**src/rtl/input_vc_ctrl_fsm.sv**
```systemverilog
// Input VC controller for one VC of an N-port wormhole router: sequences each
// packet through RC, VA and SA, holds route/VC for the packet and pops the FIFO.
module input_vc_ctrl_fsm #(
    parameter int DW    = 32,
    parameter int N     = 5,
    parameter int V     = 4,
    parameter int DST_W = 8,
    parameter int CNT_W = 8
) (
    input  logic             clk,
    input  logic             rstn,
    input  logic [DW-1:0]    flit_data,
    input  logic             flit_valid,
    output logic             flit_pop,
    output logic [DST_W-1:0] rc_dst,
    output logic             rc_valid,
    input  logic [N-1:0]     rc_port,
    input  logic [V-1:0]     rc_vc_mask,
    output logic             va_req,
    output logic [N-1:0]     va_port,
    output logic [V-1:0]     va_vc_mask,
    input  logic             va_grant,
    input  logic [V-1:0]     va_vc,
    output logic [N-1:0]     sa_req,
    input  logic             sa_grant,
    output logic [V-1:0]     out_vc,
    input  logic [N*V-1:0]   vc_ready_all,
    output logic [CNT_W-1:0] flit_cnt,
    output logic [1:0]       state_o,
    output logic             err
);

    typedef enum logic [1:0] {
        S_IDLE   = 2'd0,
        S_VA     = 2'd1,
        S_ACTIVE = 2'd2,
        S_UNUSED = 2'd3
    } state_e;

    localparam logic [1:0]       T_HEAD   = 2'b10;
    localparam logic [1:0]       T_TAIL   = 2'b01;
    localparam logic [1:0]       T_SINGLE = 2'b11;
    localparam logic [V-1:0]     V_ONE    = {{(V-1){1'b0}}, 1'b1};
    localparam logic [CNT_W-1:0] CNT_ONE  = {{(CNT_W-1){1'b0}}, 1'b1};

    state_e           state_q, state_d;
    logic [N-1:0]     out_port_q, out_port_d;
    logic [V-1:0]     vc_mask_q, vc_mask_d;
    logic [V-1:0]     out_vc_q, out_vc_d;
    logic [CNT_W-1:0] flit_cnt_q, flit_cnt_d;

    logic [1:0] flit_type;
    logic       is_head, is_single, is_tail;
    logic       rdy;
    logic       va_vc_onehot;
    logic       unused_flit_bits;

    assign flit_type        = flit_data[DW-1:DW-2];
    assign is_head          = (flit_type == T_HEAD);
    assign is_single        = (flit_type == T_SINGLE);
    assign is_tail          = (flit_type == T_TAIL);
    assign rc_dst           = flit_data[DST_W-1:0];
    assign va_vc_onehot     = (va_vc != '0) && ((va_vc & (va_vc - V_ONE)) == '0);
    assign unused_flit_bits = ^flit_data[DW-3:DST_W];

    assign state_o  = state_q;
    assign out_vc   = out_vc_q;
    assign flit_cnt = flit_cnt_q;

    // Downstream readiness of the held VC on the held port only.
    always_comb begin
        rdy = 1'b0;
        for (int p = 0; p < N; p++) begin
            if (out_port_q[p] && ((vc_ready_all[p*V +: V] & out_vc_q) != '0)) begin
                rdy = 1'b1;
            end
        end
    end

    always_comb begin
        // NOTE: every output and next-state signal gets a default first so no latch is inferred.
        state_d    = state_q;
        out_port_d = out_port_q;
        vc_mask_d  = vc_mask_q;
        out_vc_d   = out_vc_q;
        flit_cnt_d = flit_cnt_q;
        rc_valid   = 1'b0;
        va_req     = 1'b0;
        va_port    = '0;
        va_vc_mask = '0;
        sa_req     = '0;
        flit_pop   = 1'b0;
        err        = 1'b0;

        case (state_q)
            S_IDLE: begin
                if (flit_valid) begin
                    if (is_head || is_single) begin
                        rc_valid   = 1'b1;
                        out_port_d = rc_port;
                        vc_mask_d  = rc_vc_mask;
                        state_d    = S_VA;
                    end else begin
                        flit_pop = 1'b1;
                        err      = 1'b1;
                    end
                end
            end
            S_VA: begin
                va_req     = 1'b1;
                va_port    = out_port_q;
                va_vc_mask = vc_mask_q;
                if (va_grant) begin
                    if (va_vc_onehot) begin
                        out_vc_d = va_vc;
                        state_d  = S_ACTIVE;
                    end else begin
                        err = 1'b1;
                    end
                end
            end
            S_ACTIVE: begin
                if (flit_valid && rdy) begin
                    sa_req = out_port_q;
                end
                // The packet's own head is still queued while the count is zero;
                // any later HEAD is a stray and is forwarded as a body flit.
                if (flit_valid && is_head && (flit_cnt_q != '0)) begin
                    err = 1'b1;
                end
                if (sa_grant && (sa_req != '0)) begin
                    flit_pop   = 1'b1;
                    flit_cnt_d = (&flit_cnt_q) ? flit_cnt_q : flit_cnt_q + CNT_ONE;
                    if (is_tail || is_single) begin
                        state_d    = S_IDLE;
                        out_vc_d   = '0;
                        out_port_d = '0;
                        flit_cnt_d = '0;
                    end
                end
            end
            default: state_d = S_IDLE;
        endcase

        // Nothing may be requested or popped while reset is held.
        if (!rstn) begin
            rc_valid   = 1'b0;
            va_req     = 1'b0;
            va_port    = '0;
            va_vc_mask = '0;
            sa_req     = '0;
            flit_pop   = 1'b0;
            err        = 1'b0;
        end
    end

    // NOTE: sequential state uses non-blocking assignments so every flop samples pre-edge values.
    always_ff @(posedge clk or negedge rstn) begin
        if (!rstn) begin
            state_q    <= S_IDLE;
            out_port_q <= '0;
            vc_mask_q  <= '0;
            out_vc_q   <= '0;
            flit_cnt_q <= '0;
        end else begin
            state_q    <= state_d;
            out_port_q <= out_port_d;
            vc_mask_q  <= vc_mask_d;
            out_vc_q   <= out_vc_d;
            flit_cnt_q <= flit_cnt_d;
        end
    end

endmodule
```
**config.mk**
```make
export PLATFORM = asap7
export DESIGN_NAME = input_vc_ctrl_fsm
export DESIGN_NICKNAME = d
export VERILOG_FILES = /design/src/rtl/input_vc_ctrl_fsm.sv
export SDC_FILE = /design/constraint.sdc
export NUM_CORES = 1
export LEC_CHECK = 0
export ABC_AREA = 1
export BUFFER_PORTS_ARGS = -buffer_cell BUFx2_ASAP7_75t_R
export CORE_UTILIZATION = 50
export CORNER = WC
export DETAILED_ROUTE_END_ITERATION = 6
export PLACE_DENSITY = 0.94
export SLEW_MARGIN = 25
export SYNTH_ARGS = -nofsm -noshare
export SYNTH_HDL_FRONTEND = slang
export SYNTH_SLANG_ARGS = --single-unit
```
**constraint.sdc**
```tcl
# times in ps, capacitances in fF
create_clock -name clk -period 889 [get_ports clk]
set_input_delay 88.9 -clock clk [delete_from_list [all_inputs] [get_ports clk]]
set_output_delay 88.9 -clock clk [all_outputs]
set_load 1 [all_outputs]
```
# Word-level counts from Yosys, hierarchy flattened
# Cells that the tools add are included.
dict set report word_totals {
  reg_bits 23
  latchBits 0
  mem_bits_rw 0
  rom_bits 0
  out_inout_bits 40
  word_cells 103
  n_memories 0
}
dict set report classes {
  addsub 2
  multipliers 0
  n_div 0
  order_cmp 0
  eq_ne 12
  shift 0
  mux 48
  n_bitwise 6
  n_reduce_logical 30
}
# op n
set op_table {}
lappend op_table {{two-way mux 5 bit} 10}
lappend op_table {{bitwise AND 4 bit} 6}
lappend op_table {{two-way mux 4 bit} 6}
lappend op_table {{nonzero test 4 bit} 6}
lappend op_table {{two-way mux 1 bit} 19}
lappend op_table {{two-way mux 8 bit} 2}
lappend op_table {{two-way mux 2 bit} 6}
lappend op_table {{inequality test 2 bit, second input constant} 6}
lappend op_table {{logical AND 1 bit} 10}
lappend op_table {{one-hot mux 5 bit (2 select lines)} 1}
lappend op_table {{AND reduction 5 bit} 2}
lappend op_table {{adder 8 x 1 -> 8 bit, second input constant} 1}
lappend op_table {{one-hot mux 4 bit (2 select lines)} 1}
lappend op_table {{AND reduction 8 bit} 1}
lappend op_table {{nonzero test 8 bit} 1}
lappend op_table {{== test 2 bit, second input constant} 3}
lappend op_table {{one-hot mux 2 bit (3 select lines)} 1}
lappend op_table {{AND reduction 3 bit} 2}
lappend op_table {{AND reduction 6 bit} 1}
lappend op_table {{nonzero test 5 bit} 1}
lappend op_table {{== test 2 x 1 -> 1 bit, second input constant} 2}
lappend op_table {{logical NOT 4 bit} 1}
lappend op_table {{nonzero test 2 bit} 2}
lappend op_table {{subtractor 4 x 1 -> 4 bit, second input constant} 1}
lappend op_table {{5 further kinds} 6}

# Depth between registers and ports, before layout
# Gate-level depths: netlist (run 1).
dict set report depth {
  word_depth 16
  ltp_mapped 11
}

# Worst setup path after synthesis (run 1)
# Ideal clock, no wire load.
dict set report synth_timing {
  path_kind {register to register}
  from {register out_vc_q[0], in the netlist out_vc[0]}
  to {register flit_cnt_q[4], in the netlist flit_cnt[4]}
  setup_time_ps 36.5
  arrival_time_ps 421.8
  t_required_ps 852.5
  setup_slack_ps 430.7
  path_stages_with_launch 12
  synth_period_minus_slack_ps 458.3
  cell_sequence {DFFASRHQNx1 -> INVx5 -> NAND2x2 -> NAND2x1 -> OAI21x1 -> NAND3x1 -> OAI21x1 -> NOR3x2 -> NAND2x2 -> BUFx12f -> NAND2x2 -> OAI21x1}
}
dict set report synth_via {
  elab_chain_cells 14
}
# element line_no
set synth_rtl {}
lappend synth_rtl {{from (decl)} 49} ;# logic [V-1:0] out_vc_q, out_vc_d;
lappend synth_rtl {{from (signal assigned)} 169} ;# out_vc_q <= out_vc_d;
lappend synth_rtl {{bitwise AND 4 bit} 74} ;# if (out_port_q[p] && ((vc_ready_all[p*V +: V] & out_vc_q) != '0)) begin
lappend synth_rtl {{nonzero test 4 bit} 74}
lappend synth_rtl {{logical AND 1 bit} 74}
lappend synth_rtl {{two-way mux 1 bit (4 in a row)} 74}
lappend synth_rtl {{two-way mux 1 bit *} 74}
lappend synth_rtl {{logical AND 1 bit *} 123} ;# if (flit_valid && rdy) begin
lappend synth_rtl {{two-way mux 5 bit *} 123}
lappend synth_rtl {{two-way mux 5 bit *} 95} ;# case (state_q)
lappend synth_rtl {{nonzero test 5 bit *} 131} ;# if (sa_grant && (sa_req != '0)) begin
lappend synth_rtl {{logical AND 1 bit *} 131}
lappend synth_rtl {{AND reduction 3 bit (no line) *} -}
lappend synth_rtl {{to (signal assigned)} 170} ;# flit_cnt_q <= flit_cnt_d;
lappend synth_rtl {{to (decl)} 50} ;# logic [CNT_W-1:0] flit_cnt_q, flit_cnt_d;
# Every way passes the cells marked *; elsewhere a longest branch is shown, timed or not. The select of a mux whose other input is x is not followed.
# A chain may end at the register's enable or synchronous reset.

# Worst setup path after layout (run 1)
dict set report layout_timing {
  from {register state_q[1], in the netlist state_o[1]}
  to {output port err}
}
dict set report layout_via {
  elab_chain_cells 3
}
# element line_no
set layout_rtl {}
lappend layout_rtl {{from (decl)} 46} ;# state_e state_q, state_d;
lappend layout_rtl {{from (signal assigned)} 166} ;# state_q <= state_d;
lappend layout_rtl {{== test 2 bit (tied with other cells)} 95}
lappend layout_rtl {{one-hot mux 1 bit (3 select lines) *} 95}
lappend layout_rtl {{two-way mux 1 bit *} 146} ;# if (!rstn) begin
lappend layout_rtl {{to (decl)} 30} ;# output logic err
# Every way passes the cells marked *; elsewhere a longest branch is shown, timed or not.

==> flow_metrics.env, run 1 <==
export IMPL_outcome="finished, final reports clean"
export IMPL_mappedNetlistArea_um2=28.23
export IMPL_routed_via_density=6.073
export IMPL_cp_num_buf_inv=3
export IMPL_place_congestion=0.5416
export IMPL_timing_hold_ws_ps=15.87
export IMPL_synth_area_per_cell_um2=0.1222
export IMPL_cp_end_kind="output pin"
export IMPL_fin_nets=386
export IMPL_critPathArrivalTime_ps=502
export IMPL_worstMarginPinSlew_ps=166.6
export IMPL_synth_seq_cells=23
export IMPL_cap_violations=0
export IMPL_ys_types=29
export IMPL_routed_via_count=2241
export IMPL_post_cts_resized=0
export IMPL_timing_fmax_mhz=1693
export IMPL_portBuffers=71
export IMPL_period_minus_slack_ps=590.7
export IMPL_syn_inst=231
export IMPL_cts_htree_levels=1
export IMPL_die_w_um=9.513
export IMPL_rsz0062_at_grt="false"
export IMPL_hp_class="input port to async pin"
export IMPL_powerDensity_nw_per_um2=4156
export IMPL_vdd_ir_drop_max_mv=1.355
export IMPL_cts_tree="done"
export IMPL_ant_nets=0
export IMPL_totalWireLength_um=597
export IMPL_post_cts_setup_buffer_count=0
export IMPL_ios=110
export IMPL_num_rows=27
export IMPL_grt_pass1_wl_um=966
export IMPL_slowest_delay_ps=126
export IMPL_numClockSinks=23
export IMPL_first_pass_iters=3
export IMPL_grt_usage_pct=8.334
export IMPL_utilization_pct=64.57
export IMPL_grt_remaining_overflow=0
export IMPL_drt_m2_wl_um=189
export IMPL_grt_start_max_net_pins=21
export IMPL_hold_viol_final=0
export IMPL_p_leak_nw=358.3
export IMPL_worstSetupPathType="flop to output pin"
export IMPL_slew_viol_final=0
export IMPL_setup_tns_ps=0
export IMPL_wire_per_inst_um=1.618
export IMPL_drc=0
export IMPL_crit_path_start_kind="flop"
export IMPL_crit_fanout=14
export IMPL_max_slew_margin_pct=47.94
export IMPL_cts_path_max_buffers=2
export IMPL_grt_pass1_vias=2198
export IMPL_cp_slowest_cell="DFFASRHQNx1"
export IMPL_die_h_um=9.513
export IMPL_synth_warnings=1
export IMPL_setup_viol=0
export IMPL_drtIter0Drc=40
export IMPL_top_layer_used="M5"
export IMPL_start_util_pct=51.96
export IMPL_crit_family="simple AND/OR/NAND/NOR gates"
export IMPL_numCtsBuffers=3
export IMPL_cp_cell_sequence="INVx2, NOR2x1, AND3x1, INVx1, OAI22x1, OA21x2, BUFx2"
export IMPL_syn2layout_area_growth_pct=24.28
export IMPL_p_total_uw=145.8
export IMPL_dieArea_um2=90.50
export IMPL_hold_buffers=0
export IMPL_dp_hpwl_um=503.3
export IMPL_route_m4_wl_um=84
export IMPL_cts_root_buf="BUFx2"
export IMPL_clkTransAtPathRegs_ps=62
export IMPL_antenna_cells=0
export IMPL_clock_latency_ps=73
export IMPL_min_period_over_period_pct=66.44
export IMPL_core_area_um2=54.33
export IMPL_finalClockSkew_ps=7.153
export IMPL_m3WireLength_um=294
export IMPL_drive_gt1_share_pct=35.24
export IMPL_required_ps=800
export IMPL_yosysSeqAreaShare_pct=30.89
-- flip-flops by register name, indices dropped and copies added, names as in the netlist --
signal      cells
flit_cnt        8
out_port_q      5
vc_mask_q       4
state_o         2
out_vc          4
-- worst reg2reg max path, stage by stage (launching register included) --
cell	delay, ps
DFFASRHQNx1	133
INVx5	33
NAND2x2	21
NAND2x1	17
OAI21x1	22
NAND3x1	20
OAI21x1	50
NOR3x2	53
NAND2x2	88
NAND2x1	35
OAI21x1	17
-- placed cells by master (no fill, tap or decap), types with 3 or more instances in the layout --
master,synthesis,final
AND2x2,3,3
AND3x1,20,20
AO21x1,6,6
AOI22x1,5,5
BUFx2,12,76
DFFASRHQNx1,23,23
INVx1,34,34
INVx2,7,7
INVx4,3,3
NAND2x1,30,30
NAND2x2,8,8
NAND3x1,4,4
NOR2x1,8,8
OA21x2,7,7
OAI21x1,33,33
OAI22x1,5,5
OR3x1,8,8
TIEHIx1,1,23
-- where the power goes --
part / switching [mW] / internal (mW)
Clock: 0.00729 / 0.00358
Combinational: 0.0551 / 0.0359
Sequential: 0.00961 / 0.0340
-- layout make-up --
| type | count | area (um^2) |
|---|---|---|
| inverter | 45 | 2.260 |
| clock buffer | 4 | 0.2916 |
| fill | 317 | 19.25 |
| sequential | 23 | 8.719 |
| tap | 54 | 1.575 |
| timing repair buffer | 72 | 5.249 |
| multi-input combinational | 148 | 15.98 |
| tie | 23 | 1.006 |
-- final timing paths --
check | slack [ps] | endpoint | startpoint | cells past startpoint
worst max-delay path | 298 | err | state_o[1]$_DFFE_PN0P_ | 7
worst min-delay path | 16 | state_o[1]$_DFFE_PN0P_ | rstn | 1
worst max register to register | 368 | flit_cnt[0]$_DFFE_PN0P_ | out_vc[0]$_DFFE_PN0P_ | 10
worst min register to register | 100 | flit_cnt[7]$_DFFE_PN0P_ | flit_cnt[7]$_DFFE_PN0P_ | 1
max in group asynchronous | 742 | vc_mask_q[0]$_DFFE_PN0P_ | rstn | 2
min in group clk | 37 | flit_cnt[7]$_DFFE_PN0P_ | flit_data[30] | 2
-- per-layer routing --
metal,vias up,track usage (%)
M1,885,-
M2,1152,17.59
M3,161,17.35
M4,43,2.526
M5,0,3.071
M6,0,0
M7,-,0
-- cells by family after synthesis --
| family | after synthesis | share of synthesized area (%) |
|---|---|---|
| AOI/OAI and AO/OA | 57 | 23.61 |
| buffers and inverters | 59 | 12.35 |
| other | 1 | 0.1550 |
| xor gates and xnor gates | 2 | 1.136 |
| DFF | 23 | 30.89 |
| and+or+nand+nor | 89 | 31.87 |
-- per-stage QoR --
step / area, um^2 / std cells / setup slack [ps]
CTS: 35.08 / 369 / 297.3
detailed placement: 34.79 / 365 / 374.4
global route: 35.08 / 369 / 278.6
global placement: 34.79 / 365 / 378.3
finish: 35.08 / 369 / 298.3
floorplan: 29.19 / 253 / 430.7
-- cells in the mapped netlist --
cell type | instances | area, um^2
AND2x2 | 3 | 0.2624
AND2x4 | 1 | 0.1458
AND3x1 | 20 | 1.750
AND4x1 | 1 | 0.1021
AND5x1 | 1 | 0.1166
AO21x1 | 6 | 0.5249
AOI21x1 | 1 | 0.1166
AOI22x1 | 5 | 0.7290
BUFx12f | 1 | 0.2624
BUFx2 | 12 | 0.8748
BUFx3 | 1 | 0.08748
DFFASRHQNx1 | 23 | 8.719
INVx1 | 34 | 1.487
INVx2 | 7 | 0.4082
INVx4 | 3 | 0.2624
INVx5 | 1 | 0.1021
NAND2x1 | 30 | 2.624
NAND2x2 | 8 | 1.166
NAND3x1 | 4 | 0.6415
NOR2x1 | 8 | 0.6998
NOR2x2 | 2 | 0.2916
NOR3x2 | 1 | 0.2916
OA21x2 | 7 | 0.7144
OAI21x1 | 33 | 3.849
OAI22x1 | 5 | 0.7290
OR3x1 | 8 | 0.6998
OR4x1 | 2 | 0.2041
TIEHIx1 | 1 | 0.04374
XNOR2x2 | 2 | 0.3208
Power figures use the tool's default switching activity.
==> inputs of run 2 (changes only) <==
--- a/config.mk
+++ b/config.mk
@@ -7,10 +7,10 @@
 export LEC_CHECK = 0
 export ABC_AREA = 1
 export BUFFER_PORTS_ARGS = -buffer_cell BUFx2_ASAP7_75t_R
-export CORE_UTILIZATION = 50
+export CORE_UTILIZATION = 43
 export CORNER = WC
 export DETAILED_ROUTE_END_ITERATION = 6
-export PLACE_DENSITY = 0.94
+export PLACE_DENSITY = 0.87
 export SLEW_MARGIN = 25
 export SYNTH_ARGS = -nofsm -noshare
 export SYNTH_HDL_FRONTEND = slang
==> constraint.sdc (replaced) <==
# times in ps, capacitances in fF
create_clock -name clk -period 500 [get_ports clk]
set_input_delay 50 -clock clk [delete_from_list [all_inputs] [get_ports clk]]
set_output_delay 50 -clock clk [all_outputs]
set_load 1 [all_outputs]
==> run 2 against run 1 <==
Against the previous run:
- design area up 7.9%
- sequential power increased by 69%
- global-route usage down 0.53 points
- first-iteration DRC count is 38% lower
- largest cell class unchanged
- critical path depth up 1
- register-to-register slack got worse by 350 ps
==> flow_metrics.env, run 2 (synthesis results as in run 1) <==
export IMPL_outcome="finished, final reports clean"
export IMPL_required_ps=450
export IMPL_drive_gt1_share_pct=41.16
export IMPL_drtIter0Drc=25
export IMPL_grt_pass1_vias=2347
export IMPL_route_m4_wl_um=92
export IMPL_num_rows=29
export IMPL_p_leak_nw=410.1
export IMPL_cts_htree_levels=1
export IMPL_wire_per_inst_um=1.541
export IMPL_cts_tree="done"
export IMPL_numClockSinks=23
export IMPL_rrSetupSlack_ps=20
export IMPL_clkTransAtPathRegs_ps=57
export IMPL_max_slew_margin_pct=62.07
export IMPL_drt_m2_wl_um=200
export IMPL_reg2reg_depth=10
export IMPL_vdd_ir_drop_max_mv=2.096
export IMPL_m3WireLength_um=299
export IMPL_largest_register_ffs=8
export IMPL_start_util_pct=44.80
export IMPL_rsz0062_at_grt="true"
export IMPL_powerDensity_nw_per_um2=7397
export IMPL_syn2layout_area_growth_pct=34.14
export IMPL_drc=0
export IMPL_routed_via_count=2346
export IMPL_cts_path_max_buffers=2
export IMPL_p_comb_share_pct=64.9
export IMPL_worstMarginPinSlew_ps=121.4
export IMPL_cp_end_kind="output pin"
export IMPL_numCtsBuffers=3
export IMPL_timing_fmax_mhz=2006
export IMPL_ant_nets=0
export IMPL_setup_tns_ps=0
export IMPL_die_h_um=10.10
export IMPL_fin_nets=416
export IMPL_hp_class="input port to flop"
export IMPL_worstReg2RegEnd="out_port_q[2]$_DFFE_PN0P_"
export IMPL_die_w_um=10.10
export IMPL_period_minus_slack_ps=498.5
export IMPL_dieArea_um2=102.1
export IMPL_portBuffers=71
export IMPL_placed_area_um2=35.65
export IMPL_setup_viol=0
export IMPL_core_area_um2=63.00
export IMPL_switchingPower_uw=131.9
export IMPL_layout_commonest_cell="BUFx2"
export IMPL_first_pass_iters=3
export IMPL_fin_area_um2=37.86
export IMPL_clock_latency_ps=74
export IMPL_crit_path_start_kind="flop"
export IMPL_totalWireLength_um=621
export IMPL_clkPwrFrac_pct=8.7
export IMPL_dp_hpwl_um=509.7
export IMPL_top_layer_used="M5"
export IMPL_whs_endpoint="out_vc[1]$_DFFE_PN0P_"
export IMPL_hold_viol_final=0
export IMPL_routed_via_density=5.821
export IMPL_slew_viol_final=0
export IMPL_hp_start="va_vc[1]"
export IMPL_grt_start_max_net_pins=31
export IMPL_grt_usage_pct=7.801
export IMPL_grt_remaining_overflow=0
export IMPL_num_fill_cells=347
export IMPL_swShare_pct=47.09
export IMPL_timing_rr_start="out_vc[0]$_DFFE_PN0P_"
export IMPL_grt_pass1_wl_mm=1.036
export IMPL_critPathArrivalTime_ps=448
export IMPL_cap_violations=0
export IMPL_whs_path_depth=3
export IMPL_crit_fanout=5
export IMPL_place_congestion=0.5197
export IMPL_power_internal_uw=147.8
export IMPL_finalClockSkew_ps=9.356
export IMPL_cts_root_buf="BUFx2"
export IMPL_min_period_over_period_pct=99.69
export IMPL_antenna_cells=0
export IMPL_worstSetupPathType="flop to output pin"
export IMPL_final_cell_mix="BUFx2 (94), INVx1 (33), OAI21x1 (33), NAND2x1 (30)"
export IMPL_ios=110
export IMPL_seq_power_share_pct=26.4
==> run 2: cell count changes in the layout (fill, tap and decap cells not counted), sizes merged <==
cell,previous run,this run
BUF,76,106
==> run 2: per-stage QoR <==
step | worst slack [ps] | utilization (%) | total power [mW] | instances | hold WS (ps)
3_3_place_gp | 39.97 | 56.58 | 0.2446 | 378 | 52.09
2_1_floorplan | 41.72 | - | 0.2107 | 253 | 21.75
4_1_cts | -1.434 | 59.69 | 0.2798 | 401 | 3.347
5_1_grt | -18.33 | 60.10 | 0.2935 | 403 | 4.573
6_report | 1.548 | 60.10 | 0.2801 | 403 | 7.542
3_5_place_dp | 32.41 | 56.58 | 0.2478 | 378 | 52.33
==> run 2: worst max path at each step <==
stage	startpoint	end	slack, ps
5_1_grt	out_vc[0]$_DFFE_PN0P_	sa_req[4]	-18
4_1_cts	out_vc[3]$_DFFE_PN0P_	sa_req[0]	-1
6_report	out_vc[3]$_DFFE_PN0P_	sa_req[2]	2
3_3_place_gp	out_vc[3]$_DFFE_PN0P_	flit_cnt[1]$_DFFE_PN0P_	40
2_1_floorplan	out_vc[0]$_DFFE_PN0P_	flit_cnt[4]$_DFFE_PN0P_	42
3_5_place_dp	out_vc[1]$_DFFE_PN0P_	flit_cnt[3]$_DFFE_PN0P_	32
==> run 2: power groups by stage <==
stage / Clock (mW) / Sequential (mW) / Combinational, mW
final: 0.0244 / 0.0739 / 0.182
after global routing: 0.0259 / 0.0752 / 0.192
after CTS: 0.0247 / 0.0743 / 0.181
after detailed placement: 0 / 0.0764 / 0.171
after global placement: 0 / 0.0760 / 0.169
after floorplan: 0 / 0.0771 / 0.134
==> run 2: metal layers <==
layer | global-route usage, % | up-vias
M4 | 2.555 | 42
M2 | 16.43 | 1208
M7 | 0 | -
M6 | 0 | 0
M3 | 16.18 | 151
M1 | - | 945
M5 | 2.790 | 0
==> run 2: final cells by class <==
type / instances / area (um^2) / area share, %
Tie cell: 23 / 1.006 / 2.657
Sequential cell: 23 / 8.719 / 23.03
Multi-Input combinational cell: 148 / 15.98 / 42.20
Clock buffer: 4 / 0.4228 / 1.117
Tap cell: 58 / 1.691 / 4.467
Timing Repair Buffer: 102 / 7.771 / 20.52
Inverter: 45 / 2.274 / 6.007
==> run 2: timing repair <==
item / CTS / global route
resized for setup: 9 / 1
endpoints found under the setup margin: 7 / 11
pin swaps: 7 / 2
endpoints found under the hold margin: 14 / 1
setup buffers: 7 / 1
hold buffers: 12 / 1
==> run 2: worst max-delay path: stages (launching register included) <==
cell and delay (ps):
DFFASRHQNx1 126, BUFx3 46, OAI22x1 23, OAI21x1 21
NAND3x1 29, OAI21x1 35, INVx2 29, AND3x1 41
BUFx3 27
==> inputs of run 3 (changes only) <==
--- a/config.mk
+++ b/config.mk
@@ -5,12 +5,12 @@
 export SDC_FILE = /design/constraint.sdc
 export NUM_CORES = 1
 export LEC_CHECK = 0
-export ABC_AREA = 1
 export BUFFER_PORTS_ARGS = -buffer_cell BUFx2_ASAP7_75t_R
-export CORE_UTILIZATION = 43
+export CORE_UTILIZATION = 42
 export CORNER = WC
 export DETAILED_ROUTE_END_ITERATION = 6
-export PLACE_DENSITY = 0.87
+export PLACE_DENSITY = 0.88
+export SKIP_CTS_REPAIR_TIMING = 1
 export SLEW_MARGIN = 25
 export SYNTH_ARGS = -nofsm -noshare
 export SYNTH_HDL_FRONTEND = slang
==> run 3 against run 2 <==
Against the previous run:
- the run now ends with negative setup slack unresolved
- clock skew down 2.6 ps
- hold slack worse by 5.5 ps
- sequential power down 60%
- via count down 0.94%
- area after synthesis down 13%
- global-route usage up 0.18 points
- register-to-register slack worse by 2 ps
- clock power down 20%
- largest cell class unchanged
==> flow_metrics.env, run 3 <==
export IMPL_cts_htree_levels=1
export IMPL_fin_ws_ps=-14.26
export IMPL_rsz0062_at_grt="true"
export IMPL_min_period_over_period_pct=102.9
export IMPL_clock_latency_ps=72
export IMPL_drc=0
export IMPL_setup_viol=1
export IMPL_fin_nets=377
export IMPL_dieArea_um2=92.78
export IMPL_worstSetupPathType="flop to output pin"
export IMPL_wire_per_inst_um=1.728
export IMPL_numClockSinks=23
export IMPL_timing_fmax_mhz=1945
export IMPL_grt_start_max_net_pins=21
export IMPL_timing_rr_start="out_vc[2]$_DFFE_PN0P_"
export IMPL_ant_nets=0
export IMPL_routed_via_count=2324
export IMPL_yosysSeqAreaShare_pct=35.64
export IMPL_synth_top_area_share_pct=35.64
export IMPL_ios=110
export IMPL_drive_gt1_share_pct=45.75
export IMPL_ys_top_cells_by_count="DFFASRHQNx1 (23), INVx1 (23), AO21x1 (16)"
export IMPL_clkPwrFrac_pct=32.4
export IMPL_num_fill_cells=312
export IMPL_portBuffers=71
export IMPL_p_comb_share_pct=18.8
export IMPL_synth_warnings=1
export IMPL_grt_pass1_wl_um=944
export IMPL_switchingPower_uw=18.83
export IMPL_die_w_um=9.632
export IMPL_numCtsBuffers=3
export IMPL_seq_power_share_pct=48.8
export IMPL_vdd_ir_drop_max_mv=0.6358
export IMPL_cts_root_buf="BUFx2"
export IMPL_synthFlopType="DFFASRHQNx1"
export IMPL_synth_largest_area_cell="DFFASRHQNx1"
export IMPL_critPathArrivalTime_ps=464
export IMPL_rrSetupSlack_ps=19
export IMPL_cts_tree="done"
export IMPL_clkTransAtPathRegs_ps=62
export IMPL_slew_viol_final=0
export IMPL_syn2layout_area_growth_pct=38.20
export IMPL_first_pass_iters=3
export IMPL_die_h_um=9.632
export IMPL_grt_remaining_overflow=0
export IMPL_layout_commonest_cell="BUFx2"
export IMPL_place_congestion=0.5446
export IMPL_antenna_cells=0
export IMPL_required_ps=450
export IMPL_hp_class="input port to async pin"
export IMPL_crit_fanout=5
export IMPL_core_area_um2=55.11
export IMPL_critPathLaunch="flit_cnt[5]$_DFFE_PN0P_"
export IMPL_largest_register_ffs=8
export IMPL_final_cell_mix="BUFx2 (98), INVx1 (23), DFFASRHQNx1 (23), TIEHIx1 (23), AO21x1 (16)"
export IMPL_p_leak_nw=436.8
export IMPL_drtIter0Drc=37
export IMPL_finalClockSkew_ps=6.772
export IMPL_num_rows=27
export IMPL_synth_seq_cells=23
export IMPL_worstMarginPinSlew_ps=127.6
export IMPL_utilization_pct=61.35
export IMPL_swShare_pct=31.44
export IMPL_synth_area_per_cell_um2=0.1255
export IMPL_cap_violations=0
export IMPL_ys_types=30
export IMPL_totalWireLength_um=622
export IMPL_routed_via_density=6.456
export IMPL_violations="negative setup slack"
export IMPL_mappedNetlistArea_um2=24.47
export IMPL_max_slew_margin_pct=60.11
export IMPL_cp_end_kind="output pin"
export IMPL_async_flop_share_pct=100.0
export IMPL_crit_path_start_kind="flop"
export IMPL_outcome="finished, violations left"
export IMPL_p_total_uw=59.89
export IMPL_synth_area_top_cells="DFFASRHQNx1 (36%), OAI21x1 (6.7%), AO21x1 (5.7%)"
export IMPL_start_util_pct=44.39
export IMPL_hold_viol_final=0
export IMPL_grt_pass1_vias=2191
export IMPL_syn_inst=195
export IMPL_period_minus_slack_ps=514.3
export IMPL_cts_path_max_buffers=2
export IMPL_power_internal_uw=40.62
export IMPL_dp_hpwl_um=485.3
export IMPL_grt_usage_pct=7.979
export IMPL_powerDensity_nw_per_um2=1771
==> run 3: cell type report <==
class	count	area [um^2]	area share [%]
sequential	23	8.719	25.79
tie	23	1.006	2.975
clock buffer	4	0.2916	0.8624
multi-input combinational	127	13.37	39.54
inverter	27	1.239	3.665
tap	54	1.575	4.657
timing repair buffer	102	7.611	22.51
==> run 3: cells by family (layout without fill, tap and decap cells) <==
kind of cell | count (synthesis) | count (layout) | share of synthesized area (%)
AO/OA/AOI/OAI | 59 | 59 | 26.64
XOR/XNOR | 1 | 1 | 0.6555
buffers and inverters | 44 | 133 | 10.79
flip-flops | 23 | 23 | 35.64
other | 1 | 23 | 0.1788
AND/OR/NAND/NOR | 67 | 67 | 26.10
==> run 3: power by group through the flow <==
stage          Combinational (mW)  Sequential (mW)  Clock [mW]
3_3_place_gp               0.0102           0.0303           0
3_5_place_dp               0.0104           0.0303           0
5_1_grt                    0.0118           0.0292      0.0207
4_1_cts                    0.0104           0.0292      0.0194
6_report                   0.0112           0.0292      0.0194
2_1_floorplan             0.00535           0.0303           0
==> run 3: per-stage QoR <==
step / setup TNS, ps / worst slack [ps] / hold WS (ps) / instances / cell area [um^2]
after global placement: 0 / 36.07 / 72.27 / 337 / 31.65
after floorplan: -8.305 / -8.305 / 21.75 / 217 / 25.43
after CTS: -140.1 / -30.13 / -20.07 / 341 / 31.94
after detailed placement: 0 / 30.91 / 73.04 / 337 / 31.65
final: -14.26 / -14.26 / 1.997 / 360 / 33.81
after global routing: -66.80 / -25.81 / 0.6160 / 360 / 33.81
==> run 3: worst max-delay path: stages (launching register included) <==
cell	delay [ps]
DFFASRHQNx1	120
AND4x1	56
AND5x1	61
OR4x1	31
OAI21x1	18
AO32x1	46
AND2x2	31
BUFx3	28
==> run 3: final timing paths <==
kind                                             end  cells past startpoint
setup / recovery                                 err                      7
hold / removal                state_o[0]$_DFFE_PN0P_                      2
setup reg to reg             flit_cnt[5]$_DFFE_PN0P_                      9
hold reg to reg              flit_cnt[4]$_DFFE_PN0P_                      2
max in group asynchronous    flit_cnt[7]$_DFFE_PN0P_                      3
min in group clk           out_port_q[3]$_DFFE_PN0P_                      3
==> run 3: per-layer routing <==
| layer | wire length, um | vias up | GRT usage (%) |
|---|---|---|---|
| M5 | 29 | 6 | 2.460 |
| M3 | 295 | 178 | 16.03 |
| M4 | 98 | 35 | 3.625 |
| M7 | 0 | - | 0 |
| M1 | - | 883 | - |
| M2 | 198 | 1222 | 16.72 |
| M6 | 0 | 0 | 0.2203 |
